File: config.mk
export PLATFORM = asap7
export DESIGN_NAME = hilo_muldiv_unit_flat
export DESIGN_NICKNAME = d
export VERILOG_FILES = /design/src/rtl/hilo_muldiv_unit_pkg.sv /design/src/rtl/hilo_muldiv_unit_if.sv /design/src/rtl/hilo_muldiv_unit_muldiv_iter_dp.sv /design/src/rtl/hilo_muldiv_unit.sv /design/src/flat_wrapper.sv
export SDC_FILE = /design/constraint.sdc
export NUM_CORES = 1
export LEC_CHECK = 0
export BUFFER_PORTS_ARGS = -buffer_cell BUFx2_ASAP7_75t_R
export CAP_MARGIN = 0
export CELL_PAD_IN_SITES_DETAIL_PLACEMENT = 0
export CELL_PAD_IN_SITES_GLOBAL_PLACEMENT = 1
export CORE_MARGIN = 1.2
export CORE_UTILIZATION = 54
export CORNER = BC
export DETAILED_ROUTE_END_ITERATION = 10
export PLACE_DENSITY = 0.95
export SLEW_MARGIN = 10
export SYNTH_ARGS = -nofsm -noshare
export SYNTH_HDL_FRONTEND = slang
export SYNTH_HIERARCHICAL = 1
export SYNTH_MINIMUM_KEEP_SIZE = 0
export SYNTH_SLANG_ARGS = --single-unit
File: constraint.sdc
# times in ps, capacitances in fF
create_clock -name clk -period 750 [get_ports clk]
set_clock_uncertainty 20 [all_clocks]
set_input_delay 37.5 -clock clk [delete_from_list [all_inputs] [get_ports clk]]
set_output_delay 37.5 -clock clk [all_outputs]
set_load 0.5 [all_outputs]
File: src/rtl/hilo_muldiv_unit_pkg.sv
// rtl/hilo_muldiv_unit_pkg.sv - shared constants, states and helpers for the HI/LO mul/div unit
package hilo_muldiv_unit_pkg;

    localparam int XLEN  = 32;
    localparam int ITER  = 32;
    localparam int CNT_W = 6;

    localparam logic [2:0] OP_MULT  = 3'd0;
    localparam logic [2:0] OP_MULTU = 3'd1;
    localparam logic [2:0] OP_DIV   = 3'd2;
    localparam logic [2:0] OP_DIVU  = 3'd3;
    localparam logic [2:0] OP_MTHI  = 3'd4;
    localparam logic [2:0] OP_MTLO  = 3'd5;

    typedef enum logic [1:0] {
        S_IDLE = 2'd0,
        S_MUL  = 2'd1,
        S_DIV  = 2'd2,
        S_FIX  = 2'd3
    } state_t;

    // 0x80000000 maps onto itself, which is exactly the unsigned magnitude we want.
    function automatic logic [XLEN-1:0] abs_val(input logic [XLEN-1:0] v, input logic is_signed);
        return (is_signed && v[XLEN-1]) ? (~v + 1'b1) : v;
    endfunction

endpackage

File: src/rtl/hilo_muldiv_unit_if.sv
// rtl/hilo_muldiv_unit_if.sv - command/result bundle between issue logic and the mul/div unit
interface hilo_muldiv_unit_if;
    import hilo_muldiv_unit_pkg::*;

    logic            op_valid;
    logic [2:0]      op_code;
    logic [XLEN-1:0] src_a;
    logic [XLEN-1:0] src_b;
    logic            cancel;
    logic            busy;
    logic            done;
    logic [XLEN-1:0] hi_out;
    logic [XLEN-1:0] lo_out;

    modport master (
        output op_valid, op_code, src_a, src_b, cancel,
        input  busy, done, hi_out, lo_out
    );

    modport slave (
        input  op_valid, op_code, src_a, src_b, cancel,
        output busy, done, hi_out, lo_out
    );

endinterface

File: src/rtl/hilo_muldiv_unit_muldiv_iter_dp.sv
// rtl/hilo_muldiv_unit_muldiv_iter_dp.sv - one radix-2 shift-add / restoring-divide step plus sign fix
module muldiv_iter_dp
    import hilo_muldiv_unit_pkg::*;
(
    input  logic              i_is_div,
    input  logic [2*XLEN-1:0] i_acc,
    input  logic [XLEN-1:0]   i_opnd,
    input  logic              i_neg_hi,
    input  logic              i_neg_lo,
    output logic [2*XLEN-1:0] o_acc_next,
    output logic [XLEN-1:0]   o_hi_fix,
    output logic [XLEN-1:0]   o_lo_fix
);

    // Multiply keeps {partial, multiplier}; divide keeps {remainder, dividend/quotient}.
    logic [XLEN:0]     w_add;
    logic [XLEN:0]     w_rem_sh;
    logic [XLEN:0]     w_trial;
    logic [2*XLEN-1:0] w_prod_neg;

    assign w_add      = {1'b0, i_acc[2*XLEN-1:XLEN]} + {1'b0, i_opnd};
    assign w_rem_sh   = {i_acc[2*XLEN-1:XLEN], i_acc[XLEN-1]};
    assign w_trial    = w_rem_sh - {1'b0, i_opnd};
    assign w_prod_neg = ~i_acc + 1'b1;

    always_comb begin
        o_acc_next = i_acc;
        if (i_is_div) begin
            if (w_trial[XLEN])
                o_acc_next = {w_rem_sh[XLEN-1:0], i_acc[XLEN-2:0], 1'b0};
            else
                o_acc_next = {w_trial[XLEN-1:0], i_acc[XLEN-2:0], 1'b1};
        end else if (i_acc[0]) begin
            o_acc_next = {w_add, i_acc[XLEN-1:1]};
        end else begin
            o_acc_next = {1'b0, i_acc[2*XLEN-1:1]};
        end
    end

    always_comb begin
        o_hi_fix = i_acc[2*XLEN-1:XLEN];
        o_lo_fix = i_acc[XLEN-1:0];
        if (i_is_div) begin
            if (i_neg_hi) o_hi_fix = ~i_acc[2*XLEN-1:XLEN] + 1'b1;
            if (i_neg_lo) o_lo_fix = ~i_acc[XLEN-1:0] + 1'b1;
        end else if (i_neg_hi) begin
            o_hi_fix = w_prod_neg[2*XLEN-1:XLEN];
            o_lo_fix = w_prod_neg[XLEN-1:0];
        end
    end

endmodule

File: src/rtl/hilo_muldiv_unit.sv
// rtl/hilo_muldiv_unit.sv - iterative MULT/DIV responder owning the architectural HI/LO registers
module hilo_muldiv_unit
    import hilo_muldiv_unit_pkg::*;
(
    input  logic               clk,
    input  logic               rst,
    hilo_muldiv_unit_if.slave  bus
);

    state_t            r_state;
    logic [CNT_W-1:0]  r_cnt;
    logic [2*XLEN-1:0] r_acc;
    logic [XLEN-1:0]   r_opnd;
    logic              r_neg_hi;
    logic              r_neg_lo;
    logic              r_is_div;
    logic [XLEN-1:0]   r_hi;
    logic [XLEN-1:0]   r_lo;
    logic              r_done;

    logic              w_is_signed;
    logic              w_sign_xor;
    logic [XLEN-1:0]   w_abs_a;
    logic [XLEN-1:0]   w_abs_b;
    logic [2*XLEN-1:0] w_acc_next;
    logic [XLEN-1:0]   w_hi_fix;
    logic [XLEN-1:0]   w_lo_fix;

    assign w_is_signed = (bus.op_code == OP_MULT) || (bus.op_code == OP_DIV);
    assign w_sign_xor  = w_is_signed && (bus.src_a[XLEN-1] ^ bus.src_b[XLEN-1]);
    assign w_abs_a     = abs_val(bus.src_a, w_is_signed);
    assign w_abs_b     = abs_val(bus.src_b, w_is_signed);

    muldiv_iter_dp u_dp (
        .i_is_div   (r_is_div),
        .i_acc      (r_acc),
        .i_opnd     (r_opnd),
        .i_neg_hi   (r_neg_hi),
        .i_neg_lo   (r_neg_lo),
        .o_acc_next (w_acc_next),
        .o_hi_fix   (w_hi_fix),
        .o_lo_fix   (w_lo_fix)
    );

    always_ff @(posedge clk or posedge rst) begin
        if (rst) begin
            r_state  <= S_IDLE;
            r_cnt    <= '0;
            r_acc    <= '0;
            r_opnd   <= '0;
            r_neg_hi <= 1'b0;
            r_neg_lo <= 1'b0;
            r_is_div <= 1'b0;
            r_hi     <= '0;
            r_lo     <= '0;
            r_done   <= 1'b0;
        end else begin
            r_done <= 1'b0;
            if (bus.cancel) begin
                r_state <= S_IDLE;
                r_cnt   <= '0;
            end else begin
                case (r_state)
                    S_IDLE: if (bus.op_valid) begin
                        case (bus.op_code)
                            OP_MULT, OP_MULTU: begin
                                r_acc    <= {{XLEN{1'b0}}, w_abs_b};
                                r_opnd   <= w_abs_a;
                                r_neg_hi <= w_sign_xor;
                                r_neg_lo <= w_sign_xor;
                                r_is_div <= 1'b0;
                                r_cnt    <= '0;
                                r_state  <= S_MUL;
                            end
                            OP_DIV, OP_DIVU: begin
                                // Divide by zero leaves quotient all-ones unsigned, so its sign fix is suppressed.
                                r_acc    <= {{XLEN{1'b0}}, w_abs_a};
                                r_opnd   <= w_abs_b;
                                r_neg_hi <= w_is_signed && bus.src_a[XLEN-1];
                                r_neg_lo <= w_sign_xor && (bus.src_b != '0);
                                r_is_div <= 1'b1;
                                r_cnt    <= '0;
                                r_state  <= S_DIV;
                            end
                            OP_MTHI: r_hi <= bus.src_a;
                            OP_MTLO: r_lo <= bus.src_a;
                            default: ;
                        endcase
                    end
                    S_MUL, S_DIV: begin
                        r_acc <= w_acc_next;
                        r_cnt <= r_cnt + 1'b1;
                        if (r_cnt == CNT_W'(ITER - 1))
                            r_state <= S_FIX;
                    end
                    S_FIX: begin
                        r_hi    <= w_hi_fix;
                        r_lo    <= w_lo_fix;
                        r_done  <= 1'b1;
                        r_state <= S_IDLE;
                    end
                    default: r_state <= S_IDLE;
                endcase
            end
        end
    end

    assign bus.busy   = (r_state != S_IDLE);
    assign bus.done   = r_done;
    assign bus.hi_out = r_hi;
    assign bus.lo_out = r_lo;

endmodule

File: src/flat_wrapper.sv
// flat-port wrapper written by rule: the top's interface ports become plain ports
module hilo_muldiv_unit_flat import hilo_muldiv_unit_pkg::*;
  (clk, rst, bus_op_valid, bus_op_code, bus_src_a, bus_src_b, bus_cancel, bus_busy, bus_done, bus_hi_out, bus_lo_out);
  hilo_muldiv_unit_if bus_i ();
  input  logic clk;
  input  logic rst;
  input wire logic [$bits(bus_i.op_valid)-1:0] bus_op_valid;
  input wire logic [$bits(bus_i.op_code)-1:0] bus_op_code;
  input wire logic [$bits(bus_i.src_a)-1:0] bus_src_a;
  input wire logic [$bits(bus_i.src_b)-1:0] bus_src_b;
  input wire logic [$bits(bus_i.cancel)-1:0] bus_cancel;
  output wire logic [$bits(bus_i.busy)-1:0] bus_busy;
  output wire logic [$bits(bus_i.done)-1:0] bus_done;
  output wire logic [$bits(bus_i.hi_out)-1:0] bus_hi_out;
  output wire logic [$bits(bus_i.lo_out)-1:0] bus_lo_out;
  assign bus_i.op_valid = bus_op_valid;
  assign bus_i.op_code = bus_op_code;
  assign bus_i.src_a = bus_src_a;
  assign bus_i.src_b = bus_src_b;
  assign bus_i.cancel = bus_cancel;
  assign bus_busy = bus_i.busy;
  assign bus_done = bus_i.done;
  assign bus_hi_out = bus_i.hi_out;
  assign bus_lo_out = bus_i.lo_out;
  hilo_muldiv_unit u_core (.clk(clk), .rst(rst), .bus(bus_i));
endmodule
==> key figures, run 1 <==
Detailed routing
  – DR WL/cell: 2.82 um
  – Via/cell ratio: 8.54
  – # DRC: 0
  – DR vias: 23400
  – Antenna-violating nets left: 0
  – TritonRoute pass-1 iters: 4
  – Post-Route WL: 7740 um
  – DR iter-0 viols: 661

Clock network
  – Worst skew pair latency: 66 ps
  – Clock Path Buffers: 2
  – H-tree depth: 4
  – CTS root buf: BUFx8
  – CTS buffer count: 17
  – Post-CTS Setup Inserts: 0
  – CTS tree: done
  – PostCTS Resize Cnt: 0
  – Clock transition at path regs: 13 ps
  – Clk sinks: 172

Timing
  – Slew @ Worst Pin: 280 ps
  – Hold Violations, Final: 0
  – Slew Limit Fails: 0
  – Setup TNS: 0 ps
  – Period utilization: 70.8%
  – Final setup fails: 0
  – Slew headroom: 12.6%
  – RSZ-0062 raised after global routing: no
  – Period minus WS final: 531 ps
  – Fmax: 1880 MHz

Floorplan
  – Core ar.: 521 um^2
  – Initial Util: 55.0%
  – Rows: 84
  – IO Count: 137
  – Die area: 646 um^2
  – Die width: 25.4 um
  – Die Span Y: 25.4 um

Worst hold path
  – Hold path depth: 3
  – Hold EP: u_core/r_opnd[18]
  – Hold Crit Class: in2reg
  – Hold Startpoint: bus_src_a[18]

Power and ir drop
  – Worst vdd ir: 3.80 mV
  – Total power: 4.35 mW
  – Leakage Power: 195 nW
  – P per Cell Area: 14000 nW/um^2

Global routing
  – M3 GRT Util: 27.7%
  – GRT Util Overall: 14.1%
  – Vias in the first global route: 20000
  – Pin count of the biggest net entering global routing: 109
  – GR peak layer: M2
  – GR M4 Demand/Resource: 4.90%
  – Grt M2 use: 33.6%
  – Global-route wire length before repair: 11500 um
  – Remaining global-route overflow: 0

Logic synthesis
  – Sequential fraction of the synthesis area: 22.8%
  – Number of synthesized register bits: 172
  – Post-synthesis cell type count: 48
  – Mapped Cells: 2337
  – Syn avg cell area: 0.123 um^2
  – Yosys warns: 34
  – Post-synth ARST share: 100%
  – Top-area cell type share of the netlist area: 22.8%
  – Cell Area, Synth: 286 um^2
  – Predominant post-synthesis flop cell: DFFASRHQNx1
  – Biggest area consumer among synthesized cells: DFFASRHQNx1
  – Area contributors post-synth: DFFASRHQNx1 (23%), XNOR2x2 (10%), AO21x1 (7.5%)

Cells and area
  – Commonest non-fill, non-tap cells in the layout: AO21x1 (245), AND2x2 (240), INVx1 (239)
  – Layout net count: 2635
  – Multi-input gate area: 197 um^2
  – Layout filler cell count: 2683
  – Post-Layout Cell Count: 2743
  – P&R area growth vs syn: 8.18%
  – Commonest non-fill, non-tap cell in the layout: AO21x1
  – Share of cells above drive strength 1: 43.3%
  – Number of diodes: 0
  – Register Area: 65.2 um^2

Placed design
  – DP Cell Count: 2643
  – HPWL reported at the end of detailed placement: 5740 um
  – Input/output buffers: 136
  – Routability congestion estimate: 0.624

Setup path
  – Slowest CP cell: AND4x1
  – Worst path depth: 13
  – R2r startpoint: u_core/r_acc[37]
  – Critical Path Source Type: register
  – Crit-path max FO: 30
  – Arrival time at the worst endpoint: 566 ps
  – CP max stage delay: 73 ps
  – R2R Path End: u_core/r_acc[49]
  – Worst Path Buf+Inv: 2
  – Worst Path Required: 785 ps
  – CP Capture Type: register
  – Crit Path Class: reg2reg
  – Crit-path leading delay family: simple AND/OR/NAND/NOR gates
  – R2r setup slk: 219 ps
  – Crit path cell chain: INVx1 -> XNOR2x2 -> AND4x1 -> OA211x2 -> OR3x1 -> AO211x2 -> OR4x1 -> AND4x1 -> BUFx3 -> AND2x2 -> OR3x1 -> OA211x2 -> AO32x1
  – Worst reg2reg path depth: 13

Status
  – Status: finished clean

Flow run
  – Max_cap viols: 0
==> power by group <==
group	switching, mW	total [mW]	internal [mW]
Clock	0.185	0.413	0.229
Sequential	0.0904	0.659	0.569
Combinational	1.58	3.27	1.69
==> logic make-up after synthesis <==
| logic type | after synthesis | share of synthesized area [%] |
|---|---|---|
| AO/OA/AOI/OAI | 680 | 27.3 |
| buffers and inverters | 417 | 8.42 |
| flip-flops | 172 | 22.8 |
| adder cells (fa/ha/maj) | 58 | 2.71 |
| other | 1 | 0.0153 |
| AND/OR/NAND/NOR | 745 | 24.0 |
| XOR/XNOR | 264 | 14.8 |
==> sequential cells by signal, indices dropped and copies added (netlist names) <==
register	cells
u_core/r_state	2
u_core/bus.lo_out	32
u_core/bus.hi_out	32
u_core/bus.done	1
u_core/r_opnd	32
u_core/r_cnt	6
u_core/r_is_div	1
u_core/r_neg_lo	1
u_core/r_acc	64
u_core/r_neg_hi	1
==> worst min-delay path: stages <==
cell and delay, ps:
BUFx2 19, XOR2x2 23, AO221x1 17
==> worst max-delay path by stage <==
stage               slack, ps             start               endpoint
floorplan                 329   u_core/r_acc[4]  u_core/bus.hi_out[29]
global placement          246  u_core/r_acc[31]       u_core/r_acc[49]
detailed placement        243  u_core/r_acc[31]       u_core/r_acc[49]
CTS                       232  u_core/r_acc[37]       u_core/r_acc[49]
global route              213  u_core/r_acc[31]       u_core/r_acc[53]
finish                    219  u_core/r_acc[37]       u_core/r_acc[49]
==> cell usage after synthesis, drive strengths merged, types with 5 or more instances <==
| master | n |
|---|---|
| AO32 | 38 |
| AO221 | 22 |
| NAND2 | 148 |
| OAI21 | 20 |
| OR3 | 88 |
| BUF | 176 |
| AOI22 | 8 |
| OA21 | 167 |
| AND2 | 240 |
| XNOR2 | 186 |
| OR4 | 58 |
| OA31 | 20 |
| AOI211 | 49 |
| OR2 | 50 |
| AO21 | 247 |
| NOR3 | 5 |
| OR5 | 22 |
| DFFASRHQN | 172 |
| XOR2 | 78 |
| AND4 | 47 |
| AOI221 | 6 |
| INV | 241 |
| NAND3 | 10 |
| MAJ | 56 |
| NOR2 | 22 |
| AO31 | 7 |
| AO22 | 13 |
| AND3 | 52 |
| AOI21 | 16 |
| OA211 | 48 |
==> layout make-up <==
class	instances	area share, %
clock inverter	14	1.13
tap	168	1.58
tie	172	2.43
multi-input combinational	1747	63.6
clock buffer	18	1.77
sequential	172	21.1
timing repair buffer	211	5.02
inverter	241	3.42
==> routing by layer <==
layer | routed length, um | up-vias | share of wire (%)
M7 | 0 | - | 0
M6 | 8 | 0 | 0.10
M5 | 169 | 8 | 2.2
M4 | 1220 | 144 | 16
M3 | 3670 | 2075 | 47
M2 | 2680 | 12900 | 35
M1 | - | 8354 | -
==> metrics by stage <==
| stage | hold slack (ps) | setup slack [ps] | util (%) | area, um^2 |
|---|---|---|---|---|
| after detailed placement | 18.3 | 243 | 56.8 | 296 |
| after floorplan | 17.2 | 329 | - | 294 |
| final | 3.26 | 219 | 59.5 | 310 |
| after CTS | 1.17 | 232 | 59.5 | 310 |
| after global placement | 18.1 | 246 | 56.8 | 296 |
| after global routing | 1.28 | 213 | 59.5 | 310 |
==> timing repair <==
action / CTS / global route
hold buffers: 68 / 0
setup endpoints to repair: 0 / 0
hold endpoints to repair: 142 / 0
Power figures use the tool's default switching activity.
==> run 2, diff against run 1 <==
--- a/config.mk
+++ b/config.mk
@@ -10,10 +10,10 @@
 export CELL_PAD_IN_SITES_DETAIL_PLACEMENT = 0
 export CELL_PAD_IN_SITES_GLOBAL_PLACEMENT = 1
 export CORE_MARGIN = 1.2
-export CORE_UTILIZATION = 54
+export CORE_UTILIZATION = 50
 export CORNER = BC
 export DETAILED_ROUTE_END_ITERATION = 10
-export PLACE_DENSITY = 0.95
+export PLACE_DENSITY = 0.92
 export SLEW_MARGIN = 10
 export SYNTH_ARGS = -nofsm -noshare
 export SYNTH_HDL_FRONTEND = slang
==> constraint.sdc (replaced) <==
# times in ps, capacitances in fF
create_clock -name clk -period 550 [get_ports clk]
set_clock_uncertainty 20 [all_clocks]
set_input_delay 27.5 -clock clk [delete_from_list [all_inputs] [get_ports clk]]
set_output_delay 27.5 -clock clk [all_outputs]
set_load 0.5 [all_outputs]
==> key figures, run 2 (same netlist as run 1, synthesis figures left out) <==
Detailed routing
  – Post-Route WL: 7980 um (+3.1%)
  – Via/cell ratio: 8.51 (-0.34%)
  – TritonRoute pass-1 iters: 4 (unchanged)
  – Antenna-violating nets left: 0 (unchanged)
  – DR iter-0 viols: 617 (-6.7%)
  – M2 WL: 2880 um (+7.5%)
  – M4 wire len: 1160 um (-4.8%)
  – DR vias: 24000 (+2.2%)
  – DR WL/cell: 2.84 um (+0.46%)
  – # DRC: 0 (unchanged)
  – M3 wire len: 3750 um (+2.1%)

Cells and area
  – Layout net count: 2698 (+2.4%)
  – Number of diodes: 0 (unchanged)
  – Top reg by flops: u_core/r_acc
  – Post-layout util: 55.5% (-4.0 points)
  – P&R area growth vs syn: 9.88%
  – Commonest non-fill, non-tap cell in the layout: BUFx2
  – Share of cells above drive strength 1: 44.7% (+1.4 points)
  – Commonest non-fill, non-tap cells in the layout: BUFx2 (249), AO21x1 (245), AND2x2 (240)
  – Layout filler cell count: 2875 (+7.2%)
  – Max reg flops: 64 (unchanged)

Global routing
  – Vias in the first global route: 20400 (+2.3%)
  – Pin count of the biggest net entering global routing: 80 (-27%)
  – GRT Util Overall: 13.4% (-0.69 points)
  – Remaining global-route overflow: 0 (unchanged)
  – Global-route wire length before repair: 11800 um (+2.4%)

Placed design
  – HPWL reported at the end of detailed placement: 5890 um (+2.6%)
  – Input/output buffers: 136 (unchanged)
  – Routability congestion estimate: 0.624 (unchanged)

Clock network
  – CTS tree: done
  – CTS root buf: BUFx8
  – Worst skew pair latency: 65 ps (about the same)
  – Clk sinks: 172 (unchanged)
  – Post-CTS Setup Inserts: 0 (unchanged)
  – H-tree depth: 4 (unchanged)
  – CTS buffer count: 17 (unchanged)
  – Clock Path Buffers: 2 (unchanged)
  – Clock transition at path regs: 12 ps (about the same)

Setup path
  – Worst Path Required: 574 ps (-212 ps)
  – Critical Path Source Type: register
  – Crit Path Class: reg2reg
  – CP Capture Type: register
  – Crit-path max FO: 20 (-33%)
  – Arrival time at the worst endpoint: 482 ps (-84 ps)

Power and ir drop
  – Total power: 5.94 mW (+37%)
  – Worst vdd ir: 5.97 mV (+57%)
  – P per Cell Area: 18900 nW/um^2 (+35%)
  – Leakage Power: 199 nW (+1.9%)

Timing
  – Setup TNS: 0 ps (unchanged)
  – Slew Limit Fails: 0 (unchanged)
  – Slew headroom: 14.9% (+2.3 points)
  – Slew @ Worst Pin: 272 ps (-7.39 ps)
  – RSZ-0062 raised after global routing: no
  – Period utilization: 83.3% (+13 points)
  – Hold Violations, Final: 0 (unchanged)
  – Period minus WS final: 458 ps (-72.7 ps)
  – Final setup fails: 0 (unchanged)
  – Fmax: 2180 MHz (+16%)

Floorplan
  – IO Count: 137 (unchanged)
  – Die Span Y: 26.3 um (+3.6%)
  – Die area: 693 um^2 (+7.2%)
  – Die width: 26.3 um (+3.6%)
  – Rows: 88 (+4.8%)
  – Core ar.: 567 um^2 (+9.0%)
  – Initial Util: 50.5% (-4.5 points)

Worst hold path
  – Hold Crit Class: in2async

Flow run
  – Max_cap viols: 0 (unchanged)

Status
  – Status: finished clean
run 2: cell count changes in the layout (fill, tap and decap cells not counted), sizes merged:
cell,before,now
INV,246,248
CKINVDC,9,8
BUF,229,291
run 2: per-stage QoR:
step	area [um^2]	hold WS [ps]	setup WS [ps]	instances
2_1_floorplan	294	17.2	129	2508
3_3_place_gp	298	18.1	111	2669
3_5_place_dp	298	18.7	108	2669
4_1_cts	315	0.222	97.0	2813
5_1_grt	315	1.12	83.4	2814
6_report	315	1.96	91.7	2814
run 2: layout make-up:
cell class / count / area (um^2) / share of cell area (%)
Clock inverter: 15 / 3.27 / 1.04
Tie cell: 172 / 7.52 / 2.39
Clock buffer: 17 / 5.31 / 1.69
Inverter: 241 / 10.6 / 3.36
Timing Repair Buffer: 274 / 20.6 / 6.54
Multi-Input combinational cell: 1747 / 197 / 62.6
Tap cell: 176 / 5.13 / 1.63
Sequential cell: 172 / 65.2 / 20.7
run 2: metal layers:
layer	GRT usage [%]	share of wire, %
M7	0	0
M6	0	0
M5	2.80	2.4
M4	3.72	15
M3	26.0	47
M2	33.2	36
run 2: critical path: stages, from the launching register on:
cell and delay [ps]:
DFFASRHQNx1 45, INVx1 12, INVx1 22, AND2x2 20
FAx1 20, MAJx2 28, OA211x2 25, OR3x1 30
AOI211x1 18, OA33x2 25, AND4x1 49, BUFx3 38
AND2x2 23, XNOR2x2 20, AO21x1 13, AO32x1 18
run 2: timing repair:
item	in CTS	in global routing
gates resized for setup	0	0
endpoints found under the hold margin	182	1
hold buffers	112	1
run 2: power by group:
part	internal [mW]	leakage [nW]	switching (mW)	total, mW
Sequential	0.776	20.2	0.127	0.903
Clock	0.303	6.82	0.252	0.556
Combinational	2.31	172	2.17	4.49
run 2: path summary, 6_finish.rpt:
path | cells past startpoint | slack, ps | startpoint | end
worst max-delay path | 15 | 92 | u_core/r_acc[31] | u_core/r_acc[32]
worst min-delay path | 4 | 2 | rst | u_core/bus.hi_out[28]
worst max register to register | 15 | 92 | u_core/r_acc[31] | u_core/r_acc[32]
worst min register to register | 1 | 19 | u_core/r_acc[18] | u_core/r_acc[18]
max in group asynchronous | 5 | 371 | rst | u_core/r_acc[47]
min in group clk | 5 | 4 | bus_src_a[19] | u_core/bus.lo_out[19]
==> run 3, diff against run 2 <==
--- a/config.mk
+++ b/config.mk
@@ -5,15 +5,16 @@
 export SDC_FILE = /design/constraint.sdc
 export NUM_CORES = 1
 export LEC_CHECK = 0
+export ABC_AREA = 1
 export BUFFER_PORTS_ARGS = -buffer_cell BUFx2_ASAP7_75t_R
 export CAP_MARGIN = 0
 export CELL_PAD_IN_SITES_DETAIL_PLACEMENT = 0
 export CELL_PAD_IN_SITES_GLOBAL_PLACEMENT = 1
 export CORE_MARGIN = 1.2
-export CORE_UTILIZATION = 50
+export CORE_UTILIZATION = 45
 export CORNER = BC
 export DETAILED_ROUTE_END_ITERATION = 10
-export PLACE_DENSITY = 0.92
+export PLACE_DENSITY = 0.89
 export SLEW_MARGIN = 10
 export SYNTH_ARGS = -nofsm -noshare
 export SYNTH_HDL_FRONTEND = slang
==> constraint.sdc (replaced) <==
# times in ps, capacitances in fF
create_clock -name clk -period 370 [get_ports clk]
set_clock_uncertainty 20 [all_clocks]
set_input_delay 18.5 -clock clk [delete_from_list [all_inputs] [get_ports clk]]
set_output_delay 18.5 -clock clk [all_outputs]
set_load 0.5 [all_outputs]
==> key figures, run 3 <==
Timing
  – Slew @ Worst Pin: 180 ps (-92.5 ps)
  – Hold Violations, Final: 2 (+2)
  – Slew Limit Fails: 0 (unchanged)
  – Slew headroom: 43.8% (+29 points)
  – Worst hold slack: -0.773 ps (-2.73 ps)
  – Period utilization: 96.6% (+13 points)
  – Final setup margin: 12.5 ps (-79.2 ps)
  – RSZ-0062 raised after global routing: no
  – Fmax: 2800 MHz (+28%)
  – Setup TNS: 0 ps (unchanged)
  – Period minus WS final: 357 ps (-101 ps)
  – Final setup fails: 0 (unchanged)

Cells and area
  – Post-Layout Cell Count: 3609 (+28%)
  – Register Area: 65.2 um^2 (unchanged)
  – Layout net count: 3423 (+27%)
  – Layout filler cell count: 3759 (+31%)
  – P&R area growth vs syn: 13.7%
  – Commonest non-fill, non-tap cell in the layout: NOR2x1
  – Number of diodes: 0 (unchanged)
  – Multi-input gate area: 225 um^2 (+14%)
  – Max reg flops: 64 (unchanged)
  – Top reg by flops: u_core/r_acc
  – Commonest non-fill, non-tap cells in the layout: NOR2x1 (422), INVx1 (411), BUFx2 (372)
  – Share of cells above drive strength 1: 27.2% (-17 points)

Detailed routing
  – Post-Route WL: 9340 um (+17%)
  – DR vias: 27000 (+13%)
  – Via/cell ratio: 7.48 (-12%)
  – DR WL/cell: 2.59 um (-8.8%)
  – DR top layer: M6
  – DR iter-0 viols: 527 (-15%)
  – Antenna-violating nets left: 0 (unchanged)
  – TritonRoute pass-1 iters: 4 (unchanged)
  – # DRC: 0 (unchanged)
  – M3 wire len: 4300 um (+15%)
  – M4 wire len: 1430 um (+23%)
  – M2 WL: 3390 um (+18%)

Floorplan
  – Die area: 849 um^2 (+22%)
  – Rows: 98 (+11%)
  – Die width: 29.1 um (+11%)
  – Initial Util: 45.6% (-4.9 points)
  – IO Count: 137 (unchanged)
  – Core ar.: 706 um^2 (+24%)
  – Die Span Y: 29.1 um (+11%)

Logic synthesis
  – Cell Area, Synth: 322 um^2 (+12%)
  – Most frequent cell after synthesis: NOR2x1
  – Synth top cells by count: NOR2x1 (422), INVx1 (413), NAND2x1 (324)
  – Biggest area consumer among synthesized cells: DFFASRHQNx1
  – Yosys warns: 34 (unchanged)
  – Area contributors post-synth: DFFASRHQNx1 (20%), NOR2x1 (11%), OAI21x1 (9.8%)
  – Syn avg cell area: 0.113 um^2 (-7.9%)
  – Number of synthesized register bits: 172 (unchanged)
  – Predominant post-synthesis flop cell: DFFASRHQNx1
  – Post-synthesis cell type count: 42 (-13%)
  – Top-area cell type share of the netlist area: 20.3% (-2.5 points)
  – Sequential fraction of the synthesis area: 20.3% (-2.5 points)
  – Post-synth ARST share: 100% (unchanged)
  – Mapped Cells: 2851 (+22%)

Flow run
  – Max_cap viols: 0 (unchanged)

Setup path
  – Crit path cell chain: INVx1 -> INVx1 -> NAND2x1 -> INVx1 -> FAx1 -> INVx1 -> NOR2x1 -> OAI21x1 -> OAI21x1 -> AOI21x1 -> OAI21x1 -> NOR2x2 -> NOR2x2 -> BUFx6f -> NOR2x1 -> OAI21x1 -> AO22x1
  – Slowest CP cell: DFFASRHQNx1
  – Arrival time at the worst endpoint: 384 ps (-97 ps)
  – Crit Path Class: reg2reg
  – CP max stage delay: 39 ps (-10 ps)
  – Worst reg2reg path depth: 17 (+2)
  – CP Capture Type: register
  – Worst Path Required: 397 ps (-177 ps)
  – Crit-path max FO: 9 (-55%)
  – Critical Path Source Type: register

Worst hold path
  – Hold Crit Class: in2async

Clock network
  – Clock transition at path regs: 12 ps (about the same)
  – CTS tree: done
  – H-tree depth: 4 (unchanged)
  – PostCTS Resize Cnt: 0 (unchanged)
  – Clock Path Buffers: 2 (unchanged)
  – CTS buffer count: 17 (unchanged)
  – CTS root buf: BUFx8
  – Worst skew pair latency: 70 ps (+5 ps)
  – Clk sinks: 172 (unchanged)

Power and ir drop
  – Leakage Power: 205 nW (+3.3%)
  – Switching part of the total: 51.5% (+8.5 points)
  – Worst vdd ir: 10.1 mV (+69%)
  – P per Cell Area: 30600 nW/um^2 (+62%)
  – Logic pwr share: 80.1% (+4.6 points)
  – Clock group share of total power: 7.1% (-2.2 points)
  – Pint: 5.44 mW (+60%)
  – Part of the power in registers: 12.7% (-2.5 points)
  – NetSw: 5.76 mW (+130%)

Status
  – Failing checks: hold timing
  – Status: finished, violations left

Placed design
  – HPWL reported at the end of detailed placement: 7480 um (+27%)
  – Pre-CTS setup slack: 17.6 ps (-90.3 ps)
  – DP Cell Count: 3343 (+25%)
  – Routability congestion estimate: 0.656 (+5.2%)
  – Input/output buffers: 136 (unchanged)

Global routing
  – Remaining global-route overflow: 0 (unchanged)
  – Vias in the first global route: 23000 (+13%)
  – Pin count of the biggest net entering global routing: 65 (-19%)
  – Global-route wire length before repair: 13600 um (+16%)
  – GRT Util Overall: 12.9% (-0.55 points)
==> run 3: cell types whose count changed in the layout (fill, tap and decap cells not counted), sizes merged, moves of 110 or more <==
cell / previous run / this run
INV: 248 / 431
NAND2: 148 / 334
XNOR2: 186 / 76
NOR2: 22 / 445
AND2: 240 / 122
AOI21: 16 / 205
BUF: 291 / 470
OA21: 167 / 29
OAI21: 20 / 269
==> run 3: power groups by stage <==
stage	registers, mW	logic (mW)	clock network (mW)
after floorplan	1.41	7.70	0
after global placement	1.43	8.69	0
after detailed placement	1.44	8.71	0
after CTS	1.42	8.88	0.801
after global routing	1.44	9.27	0.824
final	1.42	8.98	0.801
==> run 3: per-layer routing <==
layer  vias up  track usage, %
M1        9932               -
M2       14600            31.2
M3        2259            24.5
M4         191            4.96
M5           6            2.32
M6           0               0
M7           -               0
==> run 3: final cells by class <==
type	count	area share (%)
clock buffer	19	1.49
clock inverter	13	0.630
inverter	423	5.12
multi-input combinational	2113	61.4
sequential	172	17.8
tap	246	1.96
tie	172	2.06
timing repair buffer	451	9.50
==> run 3: worst paths after layout <==
kind                                          to  slack, ps             start
max in group asynchronous       u_core/r_acc[13]        257               rst
min reg2reg                     u_core/r_acc[10]         20  u_core/r_acc[10]
max                             u_core/r_acc[62]         13  u_core/r_acc[31]
min in group clk                u_core/r_acc[29]          4     bus_src_b[29]
max reg2reg                     u_core/r_acc[62]         13  u_core/r_acc[31]
min                        u_core/bus.lo_out[29]       -0.8               rst
==> run 3: logic make-up after synthesis <==
group           Yosys count  share of synthesized area, %
buf+inv                 565                          9.86
other cells               1                        0.0136
fa+ha+maj                 6                         0.290
compound gates          869                          29.3
flops                   172                          20.3
simple gates           1025                          29.6
xor+xnor                213                          10.6
==> run 3: critical path: cells and delay by family, from the launching register on <==
family                   cells  cell delay (ps)
AND/OR/NAND/NOR              5               80
flip-flops                   1               39
buffers and inverters        5               81
AO/OA/AOI/OAI                6               89
adder cells (fa/ha/maj)      1               26
==> run 3: what timing repair did <==
action	4_1_cts	5_1_grt
hold buffers	234	0
hold endpoints to repair	183	0
setup buffers	0	0
==> run 3: metrics by stage <==
step                total power [mW]  area, um^2  utilization [%]  hold WS, ps
finish                          11.2         366             51.8       -0.773
detailed placement              10.1         341             48.3         15.6
CTS                             11.1         366             51.8        0.791
floorplan                       9.11         329                -        -5.75
global placement                10.1         341             48.3         15.7
global route                    11.5         366             51.8         1.97
